==> config.mk <==
export PLATFORM = ihp-sg13g2
export DESIGN_NAME = dmem_port_arbiter
export DESIGN_NICKNAME = d
export VERILOG_FILES = /design/src/rtl/dmem_port_arbiter.sv
export SDC_FILE = /design/constraint.sdc
export NUM_CORES = 1
export LEC_CHECK = 0
export ABC_AREA = 0
export BUFFER_PORTS_ARGS = -buffer_cell sg13g2_buf_4
export CORE_UTILIZATION = 25
export DETAILED_ROUTE_END_ITERATION = 8
export HOLD_SLACK_MARGIN = 0.02
export PLACE_DENSITY_LB_ADDON = 0.12
export SYNTH_ARGS = -nofsm -noshare
export SYNTH_HDL_FRONTEND = slang
export SYNTH_SLANG_ARGS = --single-unit
==> constraint.sdc <==
create_clock -name CLK -period 1.1 [get_ports CLK]
set_input_delay 0.275 -clock CLK [delete_from_list [all_inputs] [get_ports CLK]]
set_output_delay 0.275 -clock CLK [all_outputs]
set_load 0.1 [all_outputs]
==> src/rtl/dmem_port_arbiter.sv <==
// Shares the single-port data memory between the core MEM stage and a debug/loader port.
// Debug access takes 3 cycles when the core is idle (decide, access, ack) and at most STARVE_LIMIT+3 when it is busy.
// The core is stalled for the single DBG_ACC cycle only; debug holds dbg_req until it sees the one-cycle dbg_ack.
// Optional build macro DMEM_ARB_PERF_EN adds a saturating 16-bit stall_cnt output.
module dmem_port_arbiter #(
    parameter int ADDR_WIDTH   = 32,
    parameter int DATA_WIDTH   = 32,
    parameter int STARVE_LIMIT = 8,
    parameter int CNT_WIDTH    = 4
) (
    input  logic                  CLK,
    input  logic                  RST,
    input  logic                  core_req,
    input  logic                  core_we,
    input  logic [ADDR_WIDTH-1:0] core_addr,
    input  logic [DATA_WIDTH-1:0] core_wdata,
    output logic [DATA_WIDTH-1:0] core_rdata,
    output logic                  core_stall,
    input  logic                  dbg_req,
    input  logic                  dbg_we,
    input  logic [ADDR_WIDTH-1:0] dbg_addr,
    input  logic [DATA_WIDTH-1:0] dbg_wdata,
    output logic                  dbg_ack,
    output logic [DATA_WIDTH-1:0] dbg_rdata,
    output logic                  mem_WE,
    output logic [ADDR_WIDTH-1:0] mem_Address,
    output logic [DATA_WIDTH-1:0] mem_WD,
    input  logic [DATA_WIDTH-1:0] mem_RD
`ifdef DMEM_ARB_PERF_EN
    ,
    output logic [15:0]           stall_cnt
`endif
);

    typedef enum logic [1:0] {
        CORE    = 2'd0,
        DBG_ACC = 2'd1,
        DBG_ACK = 2'd2
    } state_t;

    localparam logic [CNT_WIDTH-1:0] LIMIT   = CNT_WIDTH'(STARVE_LIMIT);
    localparam logic [CNT_WIDTH-1:0] CNT_MAX = '1;

    state_t                state_q, state_d;
    logic [CNT_WIDTH-1:0]  starve_cnt_q, starve_cnt_d;
    logic [DATA_WIDTH-1:0] dbg_rdata_q, dbg_rdata_d;
    logic                  dbg_sel;

    // Debug owns the bus only in DBG_ACC and never while reset is asserted,
    // so a reset landing mid-access cannot issue the debug write.
    assign dbg_sel = RST && (state_q == DBG_ACC);

    // Next-state, starvation counter and debug read-data capture.
    always_comb begin
        state_d      = state_q;
        starve_cnt_d = starve_cnt_q;
        dbg_rdata_d  = dbg_rdata_q;
        case (state_q)
            CORE: begin
                if (dbg_req && core_req && (starve_cnt_q != CNT_MAX)) begin
                    starve_cnt_d = starve_cnt_q + CNT_WIDTH'(1);
                end
                if (dbg_req && (!core_req || (starve_cnt_q >= LIMIT))) begin
                    state_d = DBG_ACC;
                end
            end
            DBG_ACC: begin
                // Reads capture memory data; writes leave the last read value in place.
                if (!dbg_we) begin
                    dbg_rdata_d = mem_RD;
                end
                starve_cnt_d = '0;
                state_d      = DBG_ACK;
            end
            // dbg_req is deliberately ignored here; a still-high request is a new one.
            DBG_ACK: state_d = CORE;
            default: state_d = CORE;
        endcase
    end

    // Memory bus mux, core stall and write enable; core is the default owner.
    always_comb begin
        mem_Address = core_addr;
        mem_WD      = core_wdata;
        mem_WE      = 1'b0;
        core_stall  = 1'b0;
        if (dbg_sel) begin
            mem_Address = dbg_addr;
            mem_WD      = dbg_wdata;
            mem_WE      = dbg_we;
            core_stall  = core_req;
        end else if (RST) begin
            mem_WE = core_req & core_we;
        end
    end

    assign core_rdata = mem_RD;
    assign dbg_ack    = RST && (state_q == DBG_ACK);
    assign dbg_rdata  = dbg_rdata_q;

    // State registers with synchronous active-low reset.
    always_ff @(posedge CLK) begin
        if (!RST) begin
            state_q      <= CORE;
            starve_cnt_q <= '0;
            dbg_rdata_q  <= '0;
        end else begin
            state_q      <= state_d;
            starve_cnt_q <= starve_cnt_d;
            dbg_rdata_q  <= dbg_rdata_d;
        end
    end

`ifdef DMEM_ARB_PERF_EN
    logic [15:0] stall_cnt_q, stall_cnt_d;

    // Saturating count of core stall cycles, cleared only by reset.
    always_comb begin
        stall_cnt_d = stall_cnt_q;
        if (core_stall && (stall_cnt_q != 16'hFFFF)) begin
            stall_cnt_d = stall_cnt_q + 16'd1;
        end
    end

    // Stall counter register.
    always_ff @(posedge CLK) begin
        if (!RST) begin
            stall_cnt_q <= '0;
        end else begin
            stall_cnt_q <= stall_cnt_d;
        end
    end

    assign stall_cnt = stall_cnt_q;
`else
    // Performance counter not built; no extra state or ports.
`endif

endmodule

---- Word-level counts from Yosys, hierarchy flattened ----
Index checks and enable logic that the tools add are counted.
word-level totals
  register bits after elaboration ......... 38
  input port bits ......................... 166
  output and inout port bits .............. 131
  logic and storage cells ................. 32
cells by class
  add/sub/neg operators ................... 1
  $lt $le $gt $ge ......................... 1
  equality and inequality tests ........... 5
  muxes and demuxes ....................... 9
  bitwise gates (word level) .............. 2
  reduce and logical (&&, ||, !) cells .... 11
operators by type and width
  cell                   count
  $mux W32               2
  $pmux W4 S2            1
  $logic_and A1 B1 Y1    5
  $add A4 B1 Y4 const B  1
  $ge A4 B4 Y1 const B   1
  $mux W4                1
  $ne A2 B2 Y1 const B   2
  $ne A4 B4 Y1 const B   1
  $pmux W2 S2            1
  $reduce_and A2 Y1      2
  $mux W1                3
  $eq A2 B1 Y1 const B   1
  $eq A2 B2 Y1 const B   1
  $logic_not A2 Y1       1
  $mux W2                1
  $reduce_bool A2 Y1     1
  $and A1 B1 Y1          1
  $logic_not A1 Y1       1
  $logic_or A1 B1 Y1     1
  $not A1 Y1             1

---- Logic depth before layout (Yosys ltp) ----
Gate-level depths: netlist (run 1).
  depth in word-level cells ............... 5
  depth in mapped cells ................... 6
  mapped depth without buffers ............ 3

---- Worst setup path after synthesis (run 1) ----
OpenSTA, ideal clock, no wires.
  kind .................................... register to output
  from .................................... reg state_q[1]
  to ...................................... out mem_WE
  arrival time ............................ 1.281 ns
  data required time ...................... 0.825 ns
  slack ................................... -0.456 ns
  cell stages (with the launch flop) ...... 6
  path buffers ............................ 2
  cell sequence ........................... dfrbpq_1 nand2b_1 buf_2 buf_1 nand3_1 a21oi_1
on the way
  longest elaborated chain between the ends .. 3
RTL lines
  what                    RTL line  source
  from (decl)             44        state_t state_q, state_d;
  from (signal assigned)  108       state_q <= state_d;
  $eq A2 B1 Y1            51        assign dbg_sel = RST && (state_q == DBG_ACC);
  $logic_and A1 B1 Y1     51
  $mux W1                 87        if (dbg_sel) begin
  to (decl)               25        output logic mem_WE,
Every way passes these cells.

---- Worst setup path after layout (run 1) ----
  from .................................... reg state_q[1]
  to ...................................... out mem_WD[0]
on the way
  longest elaborated chain between the ends .. 3
RTL lines
  what                 RTL line  source
  $eq A2 B1 Y1         51
  $logic_and A1 B1 Y1  51
  $mux W32             87
  to (decl)            27        output logic [DATA_WIDTH-1:0] mem_WD,
Every way passes these cells.

==> flow_metrics.py, run 1 <==
metrics = {
    "cells_and_area": {
        "multi_input_area_um2": 2570,
        "fin_nets": 797,
        "drive_gt1_share_pct": 64.0,
        "num_antenna_cells": 0,
        "nFillCells": 984,
        "area_growth_pct": 128,
        "layout.cells.non_filler": 636,
        "seq_area_um2": 1870,
    },
    "sta": {
        "tns_ps": -22260,
        "maxSlewHeadroom_pct": 92.4,
        "setup_ws_ps": -361,
        "fin_skew_ps": 3.23,
        "slew_viol_final": 0,
        "rsz0062_at_grt": "yes",
        "finalSetupViolCount": 67,
        "drv_fanout": 0,
        "min_period_ps": 1460,
        "hold_ws_ps": 223,
        "finalHoldViolations": 0,
        "worstMarginPinSlew_ps": 191,
        "fmax_ghz": 0.685,
        "post-route-period-util_pct": 133,
    },
    "clocking": {
        "cts.path.max_buffers": 2,
        "clock-root-buffer": "buf_4",
        "cts_tree": "done",
        "hold_buffers": 0,
        "clock_latency_ps": 230,
        "path_clk_slew_ps": 40,
        "htreeDepth": 3,
        "clock_sinks": 38,
        "numCtsBuffers": 9,
    },
    "setup_path": {
        "cp-end-kind": "output port",
        "cp.required_ps": 820,
        "cp.arrival_ps": 1190,
        "cp_max_fo": 8,
        "cp-start-kind": "register",
        "path_class": "register to output port",
    },
    "placement": {
        "pre_cts_slack_ps": -289,
        "placed_cells": 614,
        "hpwlAfterDp_um": 18500,
        "port_buffers": 296,
        "routabilityCongestion": 0.586,
    },
    "global_routing": {
        "track_usage_pct": 9.23,
        "grt_max_degree": 9,
        "grt-ovfl-total": 0,
        "grt_pass1_wl_um": 30000,
        "antenna_found_initial": 0,
        "grt_pass1_vias": 3457,
    },
    "detailed_routing": {
        "avgViaCountPerCell": 5.06,
        "drt-wirelength-per-cell_um": 33.6,
        "antenna_left": 0,
        "num_vias": 3217,
        "drc": 0,
        "firstDrtPassIters": 4,
        "postRouteWirelength_um": 21400,
        "drt_iter0_markers": 104,
    },
    "power_and_ir_drop": {
        "leakage_nw": 631,
        "ir_worst_vdd_mv": 5.16,
        "power_density_nw_per_um2": 421,
    },
    "synth": {
        "ys_types": 22,
        "yosysSeqAreaShare_pct": 38.6,
        "yosys_warnings": 1,
        "syn_area_per_cell_um2": 16.7,
        "synth_cells": 289,
        "synthesis.area_um2": 4820,
        "ys_seq_elements": 38,
    },
    "floorplan": {
        "fp-row-count": 36,
        "die_h_um": 174,
        "fp.dieArea_um2": 30200,
        "core_um2": 18800,
        "ios": 297,
        "initial_core_util_pct": 25.6,
        "taps": 0,
        "die_w_um": 174,
    },
    "flow_run": {
        "drv_cap": 0,
    },
    "worst_hold_path": {
        "hold_path_class": "input pin to register",
    },
    "outcome": {
        "outcome": "complete, but fails checks",
        "violations": "negative setup slack",
    },
}
## synthesized netlist by cell type
master	n	area [um2]
nand2b_1	1	9.07
a221oi_1	1	14.5
buf_8	5	118
nor2b_1	3	27.2
inv_1	4	21.8
dfrbpq_1	38	1860
and4_1	1	14.5
nand2_1	4	29.0
nor2_1	1	7.26
nand3_1	2	18.1
a21oi_1	36	327
mux2_1	64	1160
and2_1	4	36.3
and3_1	2	25.4
o21ai_1	32	290
nand3b_1	33	419
nor2_2	1	10.9
buf_1	49	356
nor3_1	3	27.2
nand4_1	1	10.9
tiehi	1	7.26
buf_2	3	27.2
## metrics by stage
stage | cell area, um2 | power, mW | util, %
3_5_place_dp | 9520 | 3.69 | 50.6
2_1_floorplan | 5250 | 3.01 | -
5_1_grt | 11000 | 4.79 | 58.5
3_3_place_gp | 9520 | 3.68 | 50.6
4_1_cts | 10600 | 4.61 | 56.2
6_report | 11000 | 4.63 | 58.5
## cell usage in the layout, fill, tap and decap left out, drive strengths merged, types with 2 or more instances in the layout
cell | Yosys | layout
nor3 | 3 | 3
tiehi | 1 | 38
a21oi | 36 | 36
mux2 | 64 | 64
nor2 | 2 | 2
buf | 57 | 365
and3 | 2 | 2
inv | 4 | 6
and2 | 4 | 4
nor2b | 3 | 3
nand3 | 2 | 2
o21ai | 32 | 32
nand2 | 4 | 4
dfrbpq | 38 | 38
nand3b | 33 | 33
## worst max-delay path: stages (launching register included)
cell and delay (ps):
dfrbpq_2 190, nand2b_2 110, nor2_2 130, buf_8 140, buf_16 80, mux2_2 190
buf_8 120
## registers in the layout, indices dropped and copies added, names as in the netlist
name	cells
dbg_rdata	32
starve_cnt_q	4
state_q	2
## layer usage
| metal | routed length [um] | global-route usage [%] | vias to the layer above |
|---|---|---|---|
| Metal5 | 0 | 0 | - |
| Metal4 | 71 | 0 | 0 |
| Metal3 | 7580 | 11.9 | 17 |
| Metal2 | 13700 | 26.8 | 1513 |
| Metal1 | - | - | 1687 |
## where the power goes
group,internal (mW),switching [mW]
sequential,1.90,0.0102
combinational,0.900,1.12
clock,0.357,0.345
total,3.16,1.47
## timing repair
item / 4_1_cts / 5_1_grt
resized for setup: 94 / 36
setup endpoints to repair: 92 / 92
setup buffers: 3 / 7
hold endpoints to repair: 0 / 0
pin swaps: 3 / 6
## worst paths after layout
path / start / end / slack, ps / depth (start not counted)
min: core_req / state_q[0] / 220 / 2
min reg2reg: dbg_rdata[4] / dbg_rdata[4] / 310 / 2
max: state_q[1] / mem_WD[0] / -360 / 6
max reg2reg: state_q[0] / dbg_rdata[2] / 20 / 8
## logic make-up after synthesis
group	synth area share, %
other cells	0.151
buf+inv	10.8
flops	38.6
mux	24.1
simple gates	13.2
compound gates	13.1
## final cells by class
cell class                 count  area share (%)
multi-input combinational    189            23.3
clock buffer                  14            1.52
clock inverter                 2          0.0989
timing repair buffer         351            55.4
inverter                       4           0.198
sequential                    38            16.9
tie                           38            2.51
(Power assumes the default switching activity.)
==> run 2: changes to the inputs <==
--- a/config.mk
+++ b/config.mk
@@ -8,5 +8,7 @@
 export ABC_AREA = 0
 export BUFFER_PORTS_ARGS = -buffer_cell sg13g2_buf_4
-export CORE_UTILIZATION = 25
+export CELL_PAD_IN_SITES_DETAIL_PLACEMENT = 0
+export CELL_PAD_IN_SITES_GLOBAL_PLACEMENT = 1
+export CORE_UTILIZATION = 24
 export DETAILED_ROUTE_END_ITERATION = 8
 export HOLD_SLACK_MARGIN = 0.02
==> constraint.sdc (replaced) <==
create_clock -name CLK -period 1.1 [get_ports CLK]
set_input_delay 0.165 -clock CLK [delete_from_list [all_inputs] [get_ports CLK]]
set_output_delay 0.165 -clock CLK [all_outputs]
set_load 0.1 [all_outputs]
==> flow_metrics.py, run 2 (synthesized netlist as in run 1, its figures left out) <==
metrics = {
    "global_routing": {
        "antenna_found_initial": 0,
        "grt_pass1_vias": 3532,
        "track_usage_pct": 9.11,
        "grt-ovfl-total": 0,
        "grt_max_degree": 9,
        "grt_pass1_wl_um": 30100,
    },
    "clocking": {
        "numCtsBuffers": 9,
        "hold_buffers": 0,
        "clock_latency_ps": 170,
        "clock-root-buffer": "buf_8",
        "cts_tree": "done",
        "cts.path.max_buffers": 2,
        "htreeDepth": 3,
        "clock_sinks": 38,
        "path_clk_slew_ps": 30,
    },
    "placement": {
        "port_buffers": 296,
        "pre_cts_slack_ps": -85.4,
        "routabilityCongestion": 0.633,
        "placed_cells": 606,
        "hpwlAfterDp_um": 18900,
    },
    "cells_and_area": {
        "layout_common_cells": "buf_4, buf_8, mux2_2",
        "area_growth_pct": 123,
        "drive_gt1_share_pct": 63.0,
        "layout.cells.non_filler": 625,
        "nFillCells": 1072,
        "layout_commonest_cell": "buf_4",
        "fin_nets": 786,
        "largest_reg_flops": 32,
        "num_antenna_cells": 0,
    },
    "sta": {
        "maxSlewHeadroom_pct": 92.4,
        "finalHoldViolations": 0,
        "setup_ws_ps": -198,
        "hold_ws_ps": 173,
        "drv_fanout": 0,
        "slew_viol_final": 0,
        "finalSetupViolCount": 66,
        "fin_skew_ps": 2.96,
        "post-route-period-util_pct": 118,
        "rsz0062_at_grt": "yes",
        "worstMarginPinSlew_ps": 191,
        "min_period_ps": 1300,
        "fmax_ghz": 0.771,
    },
    "flow_run": {
        "drv_cap": 0,
    },
    "setup_path": {
        "worst-path-buf-inv": 4,
        "cp.arrival_ps": 1130,
        "cp.required_ps": 940,
        "cp_cell_sequence": "nand2b_1 -> nor2_2 -> buf_8 -> buf_16 -> buf_16 -> mux2_2 -> buf_16",
        "path_class": "register to output port",
        "cp_max_fo": 8,
        "cp-end-kind": "output port",
        "slowest_delay_ps": 200,
        "path_delay_family": "buffers and inverters",
        "cp-start-kind": "register",
        "critPathMostFrequentCell": "buf_16",
        "cp_slowest_cell": "mux2_2",
    },
    "floorplan": {
        "die_w_um": 177,
        "initial_core_util_pct": 24.4,
        "ios": 297,
        "fp.dieArea_um2": 31200,
        "core_um2": 19700,
        "taps": 0,
        "die_h_um": 177,
        "fp-row-count": 37,
    },
    "power_and_ir_drop": {
        "finalPower_mw": 4.96,
        "ir_worst_vdd_mv": 7.93,
        "leakage_nw": 696,
        "power_density_nw_per_um2": 461,
    },
    "detailed_routing": {
        "drt-wirelength-per-cell_um": 34.5,
        "drt_iter0_markers": 209,
        "drc": 0,
        "num_vias": 3158,
        "postRouteWirelength_um": 21600,
        "avgViaCountPerCell": 5.05,
        "firstDrtPassIters": 4,
        "antenna_left": 0,
    },
    "outcome": {
        "violations": "negative setup slack",
        "outcome": "complete, but fails checks",
    },
    "worst_hold_path": {
        "hold_path_class": "input pin to register",
    },
}
==> run 2: changes by cell type in the layout (fill, tap and decap cells not counted), sizes merged <==
cell,delta
buf,-11
==> run 2: where the power goes <==
| group | internal [mW] | total (mW) | switching [mW] |
|---|---|---|---|
| Sequential | 1.91 | 1.92 | 0.00972 |
| Clock | 0.657 | 1.06 | 0.398 |
| Combinational | 0.873 | 1.99 | 1.11 |
==> run 2: through the flow <==
step / util (%) / setup TNS (ps) / cell area, um2
CTS: 53.9 / -10460 / 10600
floorplan: - / -1400 / 5310
global route: 54.5 / -14430 / 10800
finish: 54.5 / -9780 / 10800
global placement: 47.8 / -2540 / 9430
detailed placement: 47.8 / -2660 / 9430
==> run 2: routing by layer <==
layer	routed length (um)	GRT usage, %
Metal5	0	0
Metal4	186	0.145
Metal3	8350	13.0
Metal2	13100	24.6
==> run 2: layout make-up <==
| cell class | count | area, um2 | area share (%) |
|---|---|---|---|
| inverters | 4 | 21.8 | 0.202 |
| flip-flops and latches | 38 | 1860 | 17.3 |
| multi-input cells | 189 | 2550 | 23.8 |
| clock buffers | 14 | 249 | 2.31 |
| repair buffers | 340 | 5780 | 53.7 |
| tie cells | 38 | 276 | 2.56 |
| clock inverters | 2 | 10.9 | 0.101 |
==> run 2: what timing repair did <==
item,4_1_cts,5_1_grt
setup buffers,4,2
gates resized for setup,91,6
setup endpoints to repair,74,74
pin swaps,1,1
hold endpoints to repair,0,0
==> run 2: worst paths after layout <==
kind / from / endpoint / slack, ps / depth (start not counted)
max: state_q[1] / mem_Address[5] / -200 / 7
min reg2reg: dbg_rdata[4] / dbg_rdata[4] / 310 / 2
min: core_req / state_q[0] / 170 / 2
max reg2reg: state_q[1] / dbg_rdata[22] / 80 / 6
==> run 3: changes to the inputs <==
- TNS_END_PERCENT: unset -> 30
==> flow_metrics.py, run 3 (synthesized netlist as in run 1, its figures left out) <==
metrics = {
    "outcome": {
        "outcome": "complete, but fails checks",
        "violations": "negative setup slack",
    },
    "clocking": {
        "clock_sinks": 38,
        "cts.path.max_buffers": 2,
        "hold_buffers": 0,
        "clock-root-buffer": "buf_8",
        "path_clk_slew_ps": 30,
        "numCtsBuffers": 9,
        "htreeDepth": 3,
        "clock_latency_ps": 170,
        "cts_tree": "done",
    },
    "global_routing": {
        "grt_max_degree": 9,
        "track_usage_pct": 8.73,
        "grt_pass1_vias": 3558,
        "antenna_found_initial": 0,
        "grt_pass1_wl_um": 29300,
        "grt-ovfl-total": 0,
    },
    "cells_and_area": {
        "layout_common_cells": "buf_4, buf_8, mux2_2",
        "drive_gt1_share_pct": 63.2,
        "largest_reg_flops": 32,
        "fin_nets": 789,
        "num_antenna_cells": 0,
        "area_growth_pct": 119,
        "layout_commonest_cell": "buf_4",
    },
    "detailed_routing": {
        "num_vias": 3138,
        "wl_metal3_um": 10300,
        "firstDrtPassIters": 4,
        "wl_metal2_um": 10100,
        "postRouteWirelength_um": 20500,
        "drt-wirelength-per-cell_um": 32.7,
        "antenna_left": 0,
        "wl_metal4_um": 88,
        "drt_iter0_markers": 106,
        "drc": 0,
        "avgViaCountPerCell": 5.00,
    },
    "setup_path": {
        "cp.required_ps": 940,
        "cp-end-kind": "output port",
        "path_class": "register to output port",
        "cp.arrival_ps": 1120,
        "cp-start-kind": "register",
        "cp_max_fo": 8,
    },
    "sta": {
        "drv_fanout": 0,
        "slew_viol_final": 0,
        "finalSetupViolCount": 65,
        "maxSlewHeadroom_pct": 91.9,
        "setup_ws_ps": -183,
        "fin_skew_ps": 5.23,
        "worstMarginPinSlew_ps": 204,
        "fmax_ghz": 0.779,
        "finalHoldViolations": 0,
        "post-route-period-util_pct": 117,
        "rsz0062_at_grt": "yes",
        "min_period_ps": 1280,
    },
    "power_and_ir_drop": {
        "comb_power_share_pct": 39.4,
        "leakage_nw": 714,
        "power_density_nw_per_um2": 467,
        "swShare_pct": 30.9,
        "p_int_mw": 3.40,
        "finalPower_mw": 4.92,
        "p_sw_mw": 1.52,
        "ir_worst_vdd_mv": 4.79,
        "seqPwrFrac_pct": 38.9,
        "power.share.clock_pct": 21.6,
    },
    "placement": {
        "routabilityCongestion": 0.670,
        "port_buffers": 296,
        "hpwlAfterDp_um": 17700,
        "pre_cts_slack_ps": -216,
    },
    "floorplan": {
        "die_w_um": 177,
        "ios": 297,
        "initial_core_util_pct": 24.4,
        "taps": 0,
        "fp.dieArea_um2": 31200,
        "core_um2": 19700,
        "fp-row-count": 37,
        "die_h_um": 177,
    },
    "worst_hold_path": {
        "hold_path_class": "input pin to register",
    },
    "flow_run": {
        "drv_cap": 0,
    },
}
## run 3: final cells by class
| class | instances | area, um2 |
|---|---|---|
| Timing Repair Buffer | 343 | 5560 |
| Clock buffer | 14 | 249 |
| Tie cell | 38 | 276 |
| Clock inverter | 2 | 10.9 |
| Sequential cell | 38 | 1860 |
| Inverter | 4 | 21.8 |
| Multi-Input combinational cell | 189 | 2550 |
| Fill cell | 1046 | 9200 |
## run 3: worst paths after layout
kind / startpoint / slack (ps) / cells past startpoint / end
max: state_q[1] / -180 / 6 / mem_WD[21]
min: core_req / 170 / 2 / state_q[0]
max reg2reg: state_q[0] / 60 / 6 / dbg_rdata[19]
min reg2reg: dbg_rdata[7] / 310 / 2 / dbg_rdata[7]
## run 3: repair_timing
action                     CTS  global route
setup endpoints to repair   90            78
setup buffers                0             1
gates resized for setup     78             6
pin swaps                    2             1
gates cloned                 0             0
## run 3: worst max-delay path, stage by stage (launching register included)
cell,delay (ps)
dfrbpq_2,180
nand2b_2,110
nor2_2,100
buf_8,110
buf_2,120
mux2_2,210
buf_8,120
## run 3: routing by layer
| metal | GRT usage, % | vias to the layer above | share of wire [%] |
|---|---|---|---|
| Metal5 | 0 | - | 0 |
| Metal4 | 0 | 0 | 0.43 |
| Metal3 | 15.4 | 22 | 50 |
| Metal2 | 19.9 | 1446 | 49 |
| Metal1 | - | 1670 | - |
## run 3: per-stage QoR
stage | setup TNS (ps) | cells | hold slack, ps | utilization, % | cell area (um2)
floorplan | -1020 | 326 | 240 | - | 5250
global placement | -894 | 609 | 299 | 47.9 | 9460
detailed placement | -3350 | 611 | 304 | 48.0 | 9470
CTS | -10720 | 627 | 169 | 52.9 | 10400
global route | -14140 | 628 | 165 | 53.4 | 10500
finish | -8940 | 628 | 174 | 53.4 | 10500
## run 3: power by group through the flow
stage / registers, mW / logic (mW) / clock network [mW]
6_report: 1.92 / 1.94 / 1.06
5_1_grt: 1.92 / 2.00 / 1.15
4_1_cts: 1.92 / 1.92 / 1.10
3_5_place_dp: 1.93 / 1.74 / 0
3_3_place_gp: 1.93 / 1.73 / 0
2_1_floorplan: 2.00 / 1.00 / 0
